The PDK used here is IHP SG13G2 with a modified .lib file: the timing, capacitance and power values were changed, while the .lef, .gds and wire RC files are unchanged. All results below are for the modified .lib, and differ from what the original PDK gives.

**src/rtl/picoblaze_sample_feeder.sv**
```systemverilog
// Windowed peak-magnitude detector feeding the LED-meter PicoBlaze input port 0,
// with a level interrupt that clears on acknowledge or timeout and a sticky overrun flag.
module picoblaze_sample_feeder #(
  parameter int unsigned DECIM       = 256,
  parameter int unsigned INT_TIMEOUT = 1024
) (
  input  logic        clk,
  input  logic        reset,
  input  logic        sample_valid,
  input  logic [15:0] sample_data,
  input  logic        interrupt_ack,
  input  logic        clear_overrun,
  output logic [7:0]  input_data,
  output logic        interrupt,
  output logic        overrun,
  output logic [15:0] window_count
);

  typedef enum logic {S_IDLE, S_PENDING} state_t;

  localparam logic [15:0] LAST_IDX = 16'(DECIM - 1);
  localparam logic [31:0] TO_LAST  = 32'(INT_TIMEOUT - 1);
  localparam bit          TO_EN    = (INT_TIMEOUT != 0);

  state_t      r_state;
  logic [14:0] r_peak;
  logic [15:0] r_count;
  logic [7:0]  r_level;
  logic [31:0] r_timer;
  logic        r_interrupt;
  logic        r_overrun;

  logic [15:0] w_abs;
  logic [14:0] w_mag;
  logic [14:0] w_peak_next;
  logic        w_done;
  logic        w_ovr_set;

  // Only -32768 has bit 15 set after negation; it saturates to 32767.
  always_comb begin
    w_abs       = sample_data[15] ? (~sample_data + 16'd1) : sample_data;
    w_mag       = w_abs[15] ? 15'h7FFF : w_abs[14:0];
    w_peak_next = (w_mag > r_peak) ? w_mag : r_peak;
    w_done      = sample_valid && (r_count == LAST_IDX);
    w_ovr_set   = w_done && (r_state == S_PENDING) && !interrupt_ack;
  end

  always_ff @(posedge clk) begin
    if (reset) begin
      r_state     <= S_IDLE;
      r_peak      <= '0;
      r_count     <= '0;
      r_level     <= '0;
      r_timer     <= '0;
      r_interrupt <= 1'b0;
      r_overrun   <= 1'b0;
    end else begin
      if (sample_valid) begin
        if (w_done) begin
          r_level <= w_peak_next[14:7];
          r_peak  <= '0;
          r_count <= '0;
        end else begin
          r_peak  <= w_peak_next;
          r_count <= r_count + 16'd1;
        end
      end

      // A new window-done always (re)arms the interrupt, even over an ack or timeout.
      case (r_state)
        S_IDLE: begin
          if (w_done) begin
            r_state     <= S_PENDING;
            r_timer     <= '0;
            r_interrupt <= 1'b1;
          end
        end
        S_PENDING: begin
          if (w_done) begin
            r_timer <= '0;
          end else if (interrupt_ack || (TO_EN && (r_timer == TO_LAST))) begin
            r_state     <= S_IDLE;
            r_timer     <= '0;
            r_interrupt <= 1'b0;
          end else begin
            r_timer <= r_timer + 32'd1;
          end
        end
      endcase

      if (w_ovr_set)          r_overrun <= 1'b1;
      else if (clear_overrun) r_overrun <= 1'b0;
    end
  end

  assign input_data   = r_level;
  assign interrupt    = r_interrupt;
  assign overrun      = r_overrun;
  assign window_count = r_count;

endmodule

```
**config.mk**
```make
export PLATFORM = ihp-sg13g2
export DESIGN_NAME = picoblaze_sample_feeder
export DESIGN_NICKNAME = d
export VERILOG_FILES = /design/src/rtl/picoblaze_sample_feeder.sv
export SDC_FILE = /design/constraint.sdc
export NUM_CORES = 1
export LEC_CHECK = 0
export BUFFER_PORTS_ARGS = -buffer_cell sg13g2_buf_2
export CAP_MARGIN = 25
export CORE_ASPECT_RATIO = 1.75
export CORE_UTILIZATION = 60
export DETAILED_ROUTE_END_ITERATION = 10
export GPL_TIMING_DRIVEN = 0
export LIB_FILES = /design/modified/sg13g2_stdcell_typ_1p20V_25C.lib
export PLACE_DENSITY = 0.82
export SLEW_MARGIN = 20
export SYNTH_ARGS = -nofsm -noshare
export SYNTH_HDL_FRONTEND = slang
export SYNTH_SLANG_ARGS = --single-unit
```
**constraint.sdc**
```tcl
create_clock -name clk -period 4 [get_ports clk]
set_input_delay 0.2 -clock clk [delete_from_list [all_inputs] [get_ports clk]]
set_output_delay 0.2 -clock clk [all_outputs]
set_load 0.02 [all_outputs]
```
**ihp-sg13g2_excerpts/config.mk**
```make
# Some lines of ihp-sg13g2/config.mk
# The design's config.mk overrides what is set with ?=.
export DONT_USE_CELLS += \
sg13g2_lgcp_1 \
sg13g2_sighold \
sg13g2_slgcp_1 \
sg13g2_dfrbp_2
export IO_PLACER_V ?= Metal2
export IO_PLACER_H ?= Metal3
export CORE_MARGIN ?= 17.5
export PLACE_DENSITY ?= 0.65
export MIN_ROUTING_LAYER    ?= Metal2
export MAX_ROUTING_LAYER    ?= Metal5
```
**ihp-sg13g2_excerpts/tech.lef**
```lef
# Some lines of ihp-sg13g2/lef/sg13g2_tech.lef
LAYER Metal1
  TYPE ROUTING ;
  DIRECTION HORIZONTAL ;
  PITCH 0.42 ;
  WIDTH 0.16 ;
END Metal1
LAYER Metal2
  TYPE ROUTING ;
  DIRECTION VERTICAL ;
  PITCH 0.48 ;
  WIDTH 0.20 ;
END Metal2
LAYER Metal3
  TYPE ROUTING ;
  DIRECTION HORIZONTAL ;
  PITCH 0.42 ;
  WIDTH 0.20 ;
END Metal3
LAYER Metal4
  TYPE ROUTING ;
  DIRECTION VERTICAL ;
  PITCH 0.48 ;
  WIDTH 0.20 ;
END Metal4
LAYER Metal5
  TYPE ROUTING ;
  DIRECTION HORIZONTAL ;
  PITCH 0.42 ;
  WIDTH 0.20 ;
END Metal5
# Some lines of ihp-sg13g2/lef/sg13g2_stdcell.lef
SITE CoreSite
  CLASS CORE ;
  SIZE 0.48 BY 3.78 ;
END CoreSite
```
**ihp-sg13g2_excerpts/setRC.tcl**
```tcl
# Some lines of ihp-sg13g2/setRC.tcl
# kohm/um and pF/um, for estimates until the routed wires are extracted.
set_layer_rc -layer Metal2 -resistance 2.53519E-03 -capacitance 1.69121E-04
set_layer_rc -layer Metal3 -resistance 1.54329E-03 -capacitance 1.82832E-04
set_layer_rc -layer Metal4 -resistance 6.31424E-04 -capacitance 1.66454E-04
set_layer_rc -layer Metal5 -resistance 6.84051E-04 -capacitance 8.57431E-05
set_wire_rc -signal -resistance 2.07259E-03 -capacitance 1.73072E-04
set_wire_rc -clock -resistance 2.48603E-03 -capacitance 1.44812E-04
```
**ihp-sg13g2_excerpts/modified/cells.lib**
```liberty
/* modified .lib (not the original values) */
/* Excerpt of the modified library that the flow read. Cells: for some kinds of gate, the type with
   the most instances after synthesis. It also covers part of the worst setup path after layout.
   Delay tables are given for some arcs of that path, cut to the rows and columns near its slews and
   loads. Of an arc's conditions, only those that set its delay on the path are kept. The other
   tables are samples, cut to their first index points. Other cells, attributes and tables are
   omitted. */
/* /design/modified/sg13g2_stdcell_typ_1p20V_25C.lib (modified) */
library (sg13g2_stdcell_typ_1p20V_25C) {
  delay_model : table_lookup;
  capacitive_load_unit (1,pf);
  leakage_power_unit : "1pW";
  time_unit : "1ns";
  voltage_unit : "1V";
  input_threshold_pct_fall : 50;
  input_threshold_pct_rise : 50;
  nom_voltage : 1.2;
  output_threshold_pct_fall : 50;
  output_threshold_pct_rise : 50;
  slew_lower_threshold_pct_fall : 20;
  slew_lower_threshold_pct_rise : 20;
  slew_upper_threshold_pct_fall : 80;
  slew_upper_threshold_pct_rise : 80;
  power_lut_template (POWER_7x7ds1) {
    variable_1 : input_transition_time;
    variable_2 : total_output_net_capacitance;
  }
  lu_table_template (TIMING_DELAY_7x7ds1) {
    variable_1 : input_net_transition;
    variable_2 : total_output_net_capacitance;
  }
  power_lut_template (passive_POWER_7x1ds1) {
    variable_1 : input_transition_time;
  }
  cell (sg13g2_a21oi_1) {
    area : 9.072;
    cell_leakage_power : 155.689;
    pin (Y) {
      direction : "output";
      function : "!((A1*A2)+B1)";
      max_capacitance : 0.3;
      internal_power () {
        related_pin : "B1";
        rise_power (POWER_7x7ds1) {
          index_1 ("0.0186, 0.0966, 0.174");
          index_2 ("0.001, 0.0234");
          values ( \
            "0.00235911, 0.00282981", \
            "0.00229658, 0.00256801", \
            "0.00245858, 0.00248748" \
          );
        }
      }
    }
    pin (A1) {
      direction : "input";
      capacitance : 0.00298378;
    }
    pin (A2) {
      direction : "input";
      capacitance : 0.003019;
    }
    pin (B1) {
      direction : "input";
      capacitance : 0.00284951;
    }
  }
  cell (sg13g2_a221oi_1) {
    area : 14.5152;
    pin (Y) {
      direction : "output";
      function : "!((A1*A2)+(B1*B2)+C1)";
      max_capacitance : 0.3;
      timing () {
        related_pin : "B2";
        timing_sense : negative_unate;
        timing_type : combinational;
        when : "(A1 * !A2 * B1 * !C1)";
        cell_rise (TIMING_DELAY_7x7ds1) {
          index_1 ("0.0186, 0.0966");
          index_2 ("0.001, 0.0234");
          values ( \
            "0.154564, 0.441936", \
            "0.196224, 0.48613" \
          );
        }
      }
    }
    pin (A1) {
      direction : "input";
      capacitance : 0.00293688;
    }
    pin (A2) {
      direction : "input";
      capacitance : 0.00297245;
    }
    pin (B1) {
      direction : "input";
      capacitance : 0.00289528;
    }
    pin (B2) {
      direction : "input";
      capacitance : 0.00299038;
    }
    pin (C1) {
      direction : "input";
      capacitance : 0.00282734;
    }
  }
  cell (sg13g2_and2_1) {
    area : 9.072;
    cell_leakage_power : 116.969;
    pin (X) {
      direction : "output";
      function : "(A*B)";
      max_capacitance : 0.3;
      timing () {
        related_pin : "A";
        timing_sense : positive_unate;
        timing_type : combinational;
        cell_rise (TIMING_DELAY_7x7ds1) {
          index_1 ("0.0186, 0.0966");
          index_2 ("0.001, 0.0234, 0.039");
          values ( \
            "0.0921535, 0.187764, 0.248511", \
            "0.136897, 0.233861, 0.294502" \
          );
        }
      }
    }
    pin (A) {
      direction : "input";
      capacitance : 0.00277139;
    }
    pin (B) {
      direction : "input";
      capacitance : 0.00276437;
    }
  }
  cell (sg13g2_buf_1) {
    area : 7.2576;
    cell_leakage_power : 141.206;
    pin (X) {
      direction : "output";
      function : "A";
      max_capacitance : 0.3;
    }
    pin (A) {
      direction : "input";
      capacitance : 0.00169754;
    }
  }
  cell (sg13g2_buf_8) {
    area : 23.5872;
    pin (X) {
      direction : "output";
      function : "A";
      max_capacitance : 2.4;
      timing () {
        related_pin : "A";
        timing_sense : positive_unate;
        timing_type : combinational;
        cell_rise (TIMING_DELAY_7x7ds1) {
          index_1 ("0.174, 0.3294");
          index_2 ("0.001, 0.1872");
          values ( \
            "0.160855, 0.264188", \
            "0.209228, 0.31863" \
          );
        }
      }
    }
    pin (A) {
      direction : "input";
      capacitance : 0.00642433;
    }
  }
  cell (sg13g2_dfrbpq_1) {
    area : 48.9888;
    cell_leakage_power : 673.881;
    pin (Q) {
      direction : "output";
      function : "IQ";
      max_capacitance : 0.3;
      timing () {
        related_pin : "CLK";
        timing_sense : non_unate;
        timing_type : rising_edge;
        cell_rise (TIMING_DELAY_7x7ds1) {
          index_1 ("0.0186, 0.0966");
          index_2 ("0.001, 0.0234");
          values ( \
            "0.198516, 0.281376", \
            "0.246231, 0.329822" \
          );
        }
      }
    }
    pin (CLK) {
      direction : "input";
      capacitance : 0.00265889;
      internal_power () {
        rise_power (passive_POWER_7x1ds1) {
          index_1 ("0.0186, 0.0966");
          values ( \
            "0.00905838, 0.00874161" \
          );
        }
      }
    }
    pin (D) {
      direction : "input";
      capacitance : 0.00136284;
    }
    pin (RESET_B) {
      direction : "input";
      capacitance : 0.00488319;
    }
    ff (IQ,IQN) {
      clear : "RESET_B'";
      clocked_on : "CLK";
      next_state : "D";
    }
  }
  cell (sg13g2_inv_1) {
    area : 5.4432;
    cell_leakage_power : 71.1936;
    pin (Y) {
      direction : "output";
      function : "!(A)";
      max_capacitance : 0.3;
      timing () {
        related_pin : "A";
        timing_sense : negative_unate;
        timing_type : combinational;
        cell_rise (TIMING_DELAY_7x7ds1) {
          index_1 ("0.0186, 0.0966, 0.174");
          index_2 ("0.001, 0.0234, 0.039");
          values ( \
            "0.0168631, 0.0696155, 0.105072", \
            "0.0326634, 0.104451, 0.14132", \
            "0.0405566, 0.132045, 0.173214" \
          );
        }
      }
    }
    pin (A) {
      direction : "input";
      capacitance : 0.00240866;
    }
  }
  cell (sg13g2_mux2_1) {
    area : 18.144;
    cell_leakage_power : 256.193;
    pin (X) {
      direction : "output";
      function : "(!S*A0)+(S*A1)";
      max_capacitance : 0.3;
      timing () {
        related_pin : "A0";
        timing_sense : positive_unate;
        timing_type : combinational;
        cell_rise (TIMING_DELAY_7x7ds1) {
          index_1 ("0.0186, 0.0966, 0.174");
          index_2 ("0.001, 0.0234");
          values ( \
            "0.0863164, 0.163473", \
            "0.125117, 0.202637", \
            "0.151521, 0.230016" \
          );
        }
      }
    }
    pin (A0) {
      direction : "input";
      capacitance : 0.00269713;
    }
    pin (A1) {
      direction : "input";
      capacitance : 0.00279807;
    }
    pin (S) {
      direction : "input";
      capacitance : 0.0048988;
    }
  }
  cell (sg13g2_nand2_1) {
    area : 7.2576;
    cell_leakage_power : 77.9958;
    pin (Y) {
      direction : "output";
      function : "!(A*B)";
      max_capacitance : 0.3;
    }
    pin (A) {
      direction : "input";
      capacitance : 0.00308795;
    }
    pin (B) {
      direction : "input";
      capacitance : 0.00318659;
    }
  }
  cell (sg13g2_nand4_1) {
    area : 10.8864;
    pin (Y) {
      direction : "output";
      function : "!(A*B*C*D)";
      max_capacitance : 0.3;
      timing () {
        related_pin : "A";
        timing_sense : negative_unate;
        timing_type : combinational;
        cell_fall (TIMING_DELAY_7x7ds1) {
          index_1 ("0.0966, 0.174");
          index_2 ("0.001, 0.0234");
          values ( \
            "0.0991077, 0.320706", \
            "0.121027, 0.360267" \
          );
        }
      }
    }
    pin (A) {
      direction : "input";
      capacitance : 0.003072;
    }
    pin (B) {
      direction : "input";
      capacitance : 0.00322106;
    }
    pin (C) {
      direction : "input";
      capacitance : 0.0032411;
    }
    pin (D) {
      direction : "input";
      capacitance : 0.00320929;
    }
  }
  cell (sg13g2_nor2_1) {
    area : 7.2576;
    cell_leakage_power : 101.167;
    pin (Y) {
      direction : "output";
      function : "!(A+B)";
      max_capacitance : 0.3;
      internal_power () {
        related_pin : "B";
        rise_power (POWER_7x7ds1) {
          index_1 ("0.0186, 0.0966");
          index_2 ("0.001, 0.0234");
          values ( \
            "0.0021685, 0.0025741", \
            "0.00208752, 0.0023282" \
          );
        }
      }
    }
    pin (A) {
      direction : "input";
      capacitance : 0.00337515;
    }
    pin (B) {
      direction : "input";
      capacitance : 0.00324016;
    }
  }
  cell (sg13g2_nor4_2) {
    area : 21.7728;
    pin (Y) {
      direction : "output";
      function : "!(A+B+C+D)";
      max_capacitance : 0.6;
      timing () {
        related_pin : "A";
        timing_sense : negative_unate;
        timing_type : combinational;
        cell_rise (TIMING_DELAY_7x7ds1) {
          index_1 ("0.0186, 0.0966, 0.174");
          index_2 ("0.001, 0.0468");
          values ( \
            "0.128997, 0.447892", \
            "0.158526, 0.478059", \
            "0.177844, 0.500719" \
          );
        }
      }
    }
    pin (A) {
      direction : "input";
      capacitance : 0.00639236;
    }
    pin (B) {
      direction : "input";
      capacitance : 0.00634605;
    }
    pin (C) {
      direction : "input";
      capacitance : 0.00629599;
    }
    pin (D) {
      direction : "input";
      capacitance : 0.00614271;
    }
  }
  cell (sg13g2_o21ai_1) {
    area : 9.072;
    cell_leakage_power : 160.833;
    pin (Y) {
      direction : "output";
      function : "!((A1+A2)*B1)";
      max_capacitance : 0.3;
      timing () {
        related_pin : "B1";
        timing_sense : negative_unate;
        timing_type : combinational;
        when : "(!A1 * A2)";
        cell_rise (TIMING_DELAY_7x7ds1) {
          index_1 ("0.0186, 0.0966");
          index_2 ("0.001, 0.0234, 0.039");
          values ( \
            "0.0228038, 0.0903608, 0.135851", \
            "0.043493, 0.128113, 0.174592" \
          );
        }
      }
    }
    pin (A1) {
      direction : "input";
      capacitance : 0.0028321;
    }
    pin (A2) {
      direction : "input";
      capacitance : 0.0028061;
    }
    pin (B1) {
      direction : "input";
      capacitance : 0.00269609;
    }
  }
  cell (sg13g2_or2_1) {
    area : 9.072;
    cell_leakage_power : 158.555;
    pin (X) {
      direction : "output";
      function : "(A+B)";
      max_capacitance : 0.3;
      timing () {
        related_pin : "A";
        timing_sense : positive_unate;
        timing_type : combinational;
        cell_rise (TIMING_DELAY_7x7ds1) {
          index_1 ("0.0186, 0.0966");
          index_2 ("0.001, 0.0234, 0.039");
          values ( \
            "0.0512937, 0.11133, 0.150854", \
            "0.0851127, 0.145625, 0.185198" \
          );
        }
      }
    }
    pin (A) {
      direction : "input";
      capacitance : 0.00224656;
    }
    pin (B) {
      direction : "input";
      capacitance : 0.00209038;
    }
  }
  cell (sg13g2_tiehi) {
    area : 7.2576;
    cell_leakage_power : 61.5501;
    pin (L_HI) {
      direction : "output";
      function : "1";
    }
  }
  cell (sg13g2_xnor2_1) {
    area : 14.5152;
    pin (Y) {
      direction : "output";
      function : "!(A^B)";
      max_capacitance : 0.3;
      timing () {
        related_pin : "B";
        timing_sense : non_unate;
        timing_type : combinational;
        cell_rise (TIMING_DELAY_7x7ds1) {
          index_1 ("0.0966, 0.174, 0.3294");
          index_2 ("0.001, 0.0234, 0.039");
          values ( \
            "0.0641232, 0.18379, 0.260556", \
            "0.079209, 0.212922, 0.290512", \
            "0.0996268, 0.263923, 0.348675" \
          );
        }
      }
    }
    pin (A) {
      direction : "input";
      capacitance : 0.00432878;
    }
    pin (B) {
      direction : "input";
      capacitance : 0.003918;
    }
  }
  cell (sg13g2_xor2_1) {
    area : 14.5152;
    cell_leakage_power : 255.047;
    pin (X) {
      direction : "output";
      function : "(A^B)";
      max_capacitance : 0.3;
    }
    pin (A) {
      direction : "input";
      capacitance : 0.00442386;
    }
    pin (B) {
      direction : "input";
      capacitance : 0.00395442;
    }
  }
}
```
The following results are with the modified .lib, not the original.
Word-level counts from Yosys, hierarchy flattened
Cells that the tools add are included.
{ "word_totals": {"output_inout_bits": 26, "in_bits": 21, "reg_bits": 74} }
{ "op_classes": {"bitwise_logic": 2, "reduce_logical": 10, "muxes": 19, "n_addsub": 3, "n_eq_ne": 5, "n_lt_le_gt_ge": 1} }
{ "op_table": {"columns": ["operator", "n"], "rows": [
  ["32-bit 2-to-1 mux", 3],
  ["32-bit case mux with 2 select lines", 1],
  ["15-bit 2-to-1 mux", 3],
  ["16-bit by 1-bit adder with 16-bit output, second input constant", 2],
  ["32-bit by 1-bit adder with 32-bit output, second input constant", 1],
  ["32-bit by 10-bit == test with 1-bit output, second input constant", 1],
  ["16-bit 2-to-1 mux", 2],
  ["16-bit by 8-bit == test with 1-bit output, second input constant", 1],
  ["16-bit inverter", 1],
  ["15-bit greater-than comparator", 1],
  ["1-bit 2-to-1 mux", 8],
  ["2-bit inequality test, second input constant", 2],
  ["1-bit case mux with 2 select lines", 2],
  ["2-bit AND reduction", 2],
  ["2-bit nonzero test", 2],
  ["1-bit logical AND", 3],
  ["3-bit AND reduction", 1],
  ["2-bit by 1-bit inequality test with 1-bit output, second input constant", 1],
  ["1-bit zero test", 1],
  ["1-bit logical OR", 1],
  ["1-bit inverter", 1]
]} }

Logic depth before layout (Yosys ltp)
{ "depth": {"word_depth": 7, "ltp_mapped": 16} }

Worst setup path after synthesis
OpenSTA, ideal clock, no wires.
{ "synth_path": {"path_type": "input to register", "start": "in sample_data[9]", "end": "reg r_peak[7]", "n_path_buf": 3, "required_time_ps": 3846, "arrival_time_ps": 2781, "cell_stages": 13, "setup_slack_ps": 1065, "cell_sequence": "buf_2 -> nor4_2 -> buf_2 -> nand4_1 -> a221oi_1 -> nand2b_1 -> and4_1 -> nand4_1 -> a21o_1 -> a221oi_1 -> buf_8 -> and3_1 -> a21o_1"} }
{ "synth_between": {"elab_chain_cells": 7} }
{ "synth_lines": {"columns": ["element", "line", "rtl"], "rows": [
  ["start: declaration", "10", "input logic [15:0] sample_data,"],
  ["16-bit inverter", "41", "w_abs = sample_data[15] ? (~sample_data + 16'd1) : sample_data;"],
  ["16-bit by 1-bit adder with 16-bit output", "41", null],
  ["16-bit 2-to-1 mux *", "41", null],
  ["15-bit 2-to-1 mux *", "42", "w_mag = w_abs[15] ? 15'h7FFF : w_abs[14:0];"],
  ["15-bit greater-than comparator", "43", "w_peak_next = (w_mag > r_peak) ? w_mag : r_peak;"],
  ["15-bit 2-to-1 mux *", "43", null],
  ["15-bit 2-to-1 mux *", "59", "if (w_done) begin"],
  ["end signal: assignment", "64", "r_peak <= w_peak_next;"],
  ["end: declaration", "26", "logic [14:0] r_peak;"]
]} }
Mark *: on every way between the ends. The rest lies on a longest branch, timed or not. The select of a mux whose other input is x is not followed.
A chain may end at the register's enable or synchronous reset.

Worst setup path after layout
{ "layout_path": {"start": "in sample_data[1]", "end": "reg r_peak[5]"} }
{ "layout_between": {"elab_chain_cells": 7, "word_cells_on_any_way": 9, "classes_between": "1 x add/sub; 1 x order compare; 4 x mux; 1 x bitwise; 2 x reduce/logical"} }
{ "layout_lines": {"columns": ["element", "line"], "rows": [
  ["16-bit inverter", "41"],
  ["16-bit by 1-bit adder with 16-bit output", "41"],
  ["16-bit 2-to-1 mux *", "41"],
  ["15-bit 2-to-1 mux *", "42"],
  ["15-bit greater-than comparator", "43"],
  ["2-bit nonzero test (no line)", null],
  ["2-bit AND reduction (no line)", null]
]} }
Marks and branches as above.

Cells and area after synthesis, for the excerpt's cell types
{ "synth_cell_usage": {"columns": ["cell", "n", "total_area_um2"], "rows": [
  ["dfrbpq_1", 74, 3625.2],
  ["nor2_1", 72, 522.5],
  ["buf_1", 61, 442.7],
  ["nand2_1", 55, 399.2],
  ["a21oi_1", 49, 444.5],
  ["o21ai_1", 43, 390.1],
  ["inv_1", 30, 163.3],
  ["nand4_1", 27, 293.9],
  ["and2_1", 25, 226.8],
  ["xor2_1", 19, 275.8],
  ["xnor2_1", 16, 232.2],
  ["a221oi_1", 15, 217.7],
  ["or2_1", 9, 81.6],
  ["mux2_1", 8, 145.2],
  ["buf_8", 3, 70.8],
  ["nor4_2", 3, 65.3],
  ["tiehi", 1, 7.3],
  ["types not in the excerpt (14)", 158, 1706.8],
  ["total", 668, 9310.9]
]} }

Cell delays on the worst setup path of the routed design
With extracted wires. A load is pins plus wire; the timer also models wire resistance, so a delay can differ from the table's value at that load.
{ "layout_launch": {"path_type": "input to register", "port_arrival_ns": 0.2000} }
{ "layout_arcs": {"columns": ["cell", "arc", "edge_in_out", "input_wire_delay_ns", "in_slew_ns", "load_cap_pF", "arc_delay_ns"], "rows": [
  ["buf_2", "A->X", "fall->fall", 0.0000, 0.0000, 0.0118, 0.0908],
  ["buf_1", "A->X", "fall->fall", 0.0001, 0.0404, 0.0359, 0.1973],
  ["nor4_2", "A->Y", "fall->rise", 0.0006, 0.1581, 0.0082, 0.2248],
  ["buf_2", "A->X", "rise->rise", 0.0001, 0.1588, 0.0243, 0.2034],
  ["and2_1", "A->X", "rise->rise", 0.0008, 0.0854, 0.0079, 0.1602],
  ["buf_2", "A->X", "rise->rise", 0.0000, 0.0662, 0.0151, 0.1370],
  ["buf_1", "A->X", "rise->rise", 0.0000, 0.0579, 0.0476, 0.2714],
  ["a221oi_1", "A1->Y", "rise->fall", 0.0007, 0.2698, 0.0136, 0.3030],
  ["xnor2_1", "B->Y", "fall->rise", 0.0003, 0.2306, 0.0061, 0.1197],
  ["and4_1", "A->X", "rise->rise", 0.0001, 0.1071, 0.0119, 0.2609],
  ["nand4_1", "A->Y", "rise->fall", 0.0002, 0.1006, 0.0166, 0.2550],
  ["a21o_1", "B1->X", "fall->fall", 0.0002, 0.2580, 0.0118, 0.2844],
  ["a221oi_1", "B2->Y", "fall->rise", 0.0001, 0.0814, 0.0075, 0.2716],
  ["buf_8", "A->X", "rise->rise", 0.0000, 0.2358, 0.0139, 0.1874],
  ["buf_1", "A->X", "rise->rise", 0.0001, 0.0422, 0.0501, 0.2716],
  ["buf_8", "A->X", "rise->rise", 0.0008, 0.2834, 0.0108, 0.2006],
  ["buf_1", "A->X", "rise->rise", 0.0001, 0.0435, 0.0352, 0.2158],
  ["nand2_1", "A->Y", "rise->fall", 0.0008, 0.2023, 0.0035, 0.1013],
  ["o21ai_1", "B1->Y", "fall->rise", 0.0000, 0.0743, 0.0033, 0.0457]
]} }
{ "layout_capture": {"arrival_time_ns": 4.0071, "required_time_ns": 4.2031, "setup_slack_ns": 0.1960} }

The following results are with the modified .lib, not the original.
==> results.py <==
metrics = {
    "run_status": {
        "outcome": "finished, violations left",
        "violations": "max-fanout violations",
    },
    "setup_path": {
        "max_stage_delay_ns": 0.30,
        "critPathTopFamily": "buffers and inverters",
        "critPathBufInv": 9,
        "required_ns": 4.20,
        "cp_data_arrival_time_ns": 4.01,
        "crit_type": "in -> reg",
        "cp_slowest_cell": "a221oi_1",
        "worst-path-max-fanout": 8,
        "start_kind": "input pin",
        "cp_cell_sequence": "buf_2, buf_1, nor4_2, buf_2, and2_1, buf_2, buf_1, a221oi_1, xnor2_1, and4_1, nand4_1, a21o_1, a221oi_1, buf_8, buf_1, buf_8, buf_1, nand2_1, o21ai_1",
        "crit_top_cell": "buf_1",
        "end_kind": "flip-flop",
    },
    "floorplan": {
        "tap_cells": 0,
        "io_pins": 47,
        "dieWidth_um": 129,
        "coreArea_um2": 15200,
        "start_util_pct": 61.2,
        "die_h_um": 200,
        "num_rows": 43,
        "dieArea_um2": 25800,
    },
    "yosys": {
        "yosys_warnings": 1,
        "synth.yosys.seq_area_share_pct": 38.9,
        "syn_area_um2": 9310,
        "synth.distinct_cells": 31,
        "syn_area_per_cell_um2": 13.9,
        "ys.flop_type": "dfrbpq_1",
        "synth_seq_cells": 74,
        "synthesis.instances": 668,
    },
    "cts": {
        "cts_buffers": 17,
        "htreeDepth": 4,
        "cts.sinks": 74,
        "cts-resized-gates": 0,
        "clk_latency_ns": 0.37,
        "path_clk_slew_ns": 0.04,
        "cts_root_buffer": "buf_8",
        "clockBufferDepth": 2,
        "cts_tree": "done",
    },
    "global_routing": {
        "use_metal4_pct": 0.339,
        "grt_pass1_vias": 4808,
        "grt_pass1_wl_mm": 31.2,
        "grt_max_degree": 17,
        "gr-max-usage-layer": "Metal2",
        "grt_util_all_layers_pct": 10.9,
        "gr-usage-metal3_pct": 12.4,
        "antenna_found_initial": 0,
        "metal2_usage_pct": 32.8,
        "grt_remaining_overflow": 0,
    },
    "sta": {
        "fin_ws_ns": 0.196,
        "worstMarginPinSlew_ns": 0.448,
        "hold_ws_ns": 0.158,
        "grt_setup_unrepaired": "false",
        "final-setup-viol-count": 0,
        "fmax_mhz": 263,
        "fin_crit_ns": 3.80,
        "fin_skew_ns": 0.00714,
        "relSlewSlack_pct": 82.2,
        "hold_viol": 0,
        "fin_setup_tns_ns": 0,
        "fanout_violations": 1,
        "finalCritPeriodShare_pct": 95.1,
        "drv_slew": 0,
    },
    "power_and_ir_drop": {
        "ir_drop_uv": 1750,
        "p_per_area_nw_per_um2": 170,
        "p_clk_share_pct": 47.5,
        "leakage_nw": 361,
        "internal_power_mw": 1.59,
        "power_switching_uw": 326,
        "p_total_mw": 1.92,
        "power_switching_share_pct": 17.0,
        "seqPwrFrac_pct": 43.7,
        "combPwrFrac_pct": 8.8,
    },
    "route": {
        "dr_wl_metal4_mm": 2.32,
        "firstDrtPassIters": 5,
        "wl_metal2_mm": 11.1,
        "routed-wl-metal3_mm": 6.52,
        "wirelength_mm": 20.0,
        "drc_errors": 0,
        "ant_nets": 0,
        "via_count": 5453,
        "wl_per_cell_um": 23.9,
        "drt-initial-drc-count": 449,
        "via_per_inst": 6.51,
    },
    "place": {
        "gp_congestion": 0.506,
        "dp_hpwl_mm": 15.9,
        "port_buffers": 35,
        "pre_cts_ws_ns": -0.302,
    },
    "layout": {
        "layout_commonest_cell": "buf_1",
        "area_delta_synth_final_pct": 21.2,
        "final_cell_mix": "98 x buf_1, 74 x dfrbpq_1, 74 x tiehi",
        "diodes": 0,
        "final_nets": 855,
        "fillers": 690,
        "multi_input_area_um2": 4920,
        "ff_latch_area_um2": 3630,
        "drive_gt1_share_pct": 9.07,
    },
    "run": {
        "cap_violations": 0,
    },
    "min_path": {
        "hold_class": "in -> reg",
    },
}
layout make-up:
type | count | area share [%]
multi-input cells | 490 | 43.6
flip-flops and latches | 74 | 32.1
repair buffers | 74 | 5.36
clock buffers | 23 | 7.41
plain buffers | 73 | 5.28
tie cells | 74 | 4.76
inverters | 30 | 1.45
cell families after synthesis:
group / count (synthesis) / share of synthesized area (%)
AND/OR/NAND/NOR: 308 / 30.4
flip-flops: 74 / 38.9
other: 1 / 0.0779
buffers and inverters: 103 / 8.15
multiplexers: 8 / 1.56
XOR/XNOR: 35 / 5.46
AO/OA/AOI/OAI: 139 / 15.4
flip-flops by register name, indices dropped and copies added (netlist names):
register / cells
r_peak: 15
interrupt: 1
window_count: 16
r_timer: 32
overrun: 1
r_state: 1
input_data: 8
power by group through the flow:
stage | logic (mW) | clock network, mW | registers, mW
floorplan | 0.120 | 0 | 0.848
global placement | 0.150 | 0 | 0.848
CTS | 0.162 | 0.924 | 0.839
global route | 0.185 | 0.955 | 0.839
finish | 0.169 | 0.914 | 0.839
detailed placement | 0.162 | 0 | 0.849
routing by layer:
| layer | share of wire (%) | vias to the layer above |
|---|---|---|
| Metal1 | - | 2634 |
| Metal2 | 56 | 2473 |
| Metal3 | 33 | 342 |
| Metal4 | 12 | 4 |
| Metal5 | 0.090 | - |
path summary, 6_finish.rpt:
check / start / to / slack (ns) / cells past startpoint
max: sample_data[1] / r_peak[5] / 0.20 / 19
min reg2reg: r_peak[6] / r_peak[6] / 0.36 / 2
min: reset / input_data[1] / 0.16 / 4
max reg2reg: window_count[0] / r_timer[15] / 0.62 / 13
what timing repair did:
action	4_1_cts	5_1_grt
hold buffers	0	0
setup buffers	0	8
endpoints found under the setup margin	0	7
per-stage QoR:
stage / area (um2) / cells / util [%]
3_5_place_dp: 10400 / 807 / 68.3
2_1_floorplan: 9840 / 741 / -
3_3_place_gp: 10200 / 776 / 66.8
6_report: 11300 / 838 / 74.2
5_1_grt: 11300 / 838 / 74.2
4_1_cts: 11200 / 830 / 73.8
cells in the mapped netlist, types with 11 or more instances:
cell | instances | share of area [%]
dfrbpq_1 | 74 | 39
nor2_1 | 72 | 5.6
buf_1 | 61 | 4.8
nand2_1 | 55 | 4.3
a21oi_1 | 49 | 4.8
o21ai_1 | 43 | 4.2
inv_1 | 30 | 1.8
nand4_1 | 27 | 3.2
nand3_1 | 26 | 2.5
and2_1 | 25 | 2.4
xor2_1 | 19 | 3.0
a21o_1 | 16 | 2.2
xnor2_1 | 16 | 2.5
a221oi_1 | 15 | 2.3
a22oi_1 | 15 | 1.7
and3_1 | 15 | 2.0
nor3_1 | 15 | 1.5
nor4_1 | 14 | 1.6
nand2b_1 | 12 | 1.2
nand3b_1 | 12 | 1.6
nor2b_1 | 11 | 1.1
tightest hold or removal path, stage by stage:
cell and delay (ns):
buf_2 0.08, inv_1 0.10, o21ai_1 0.06, a21oi_1 0.05
(Power assumes the default switching activity.)
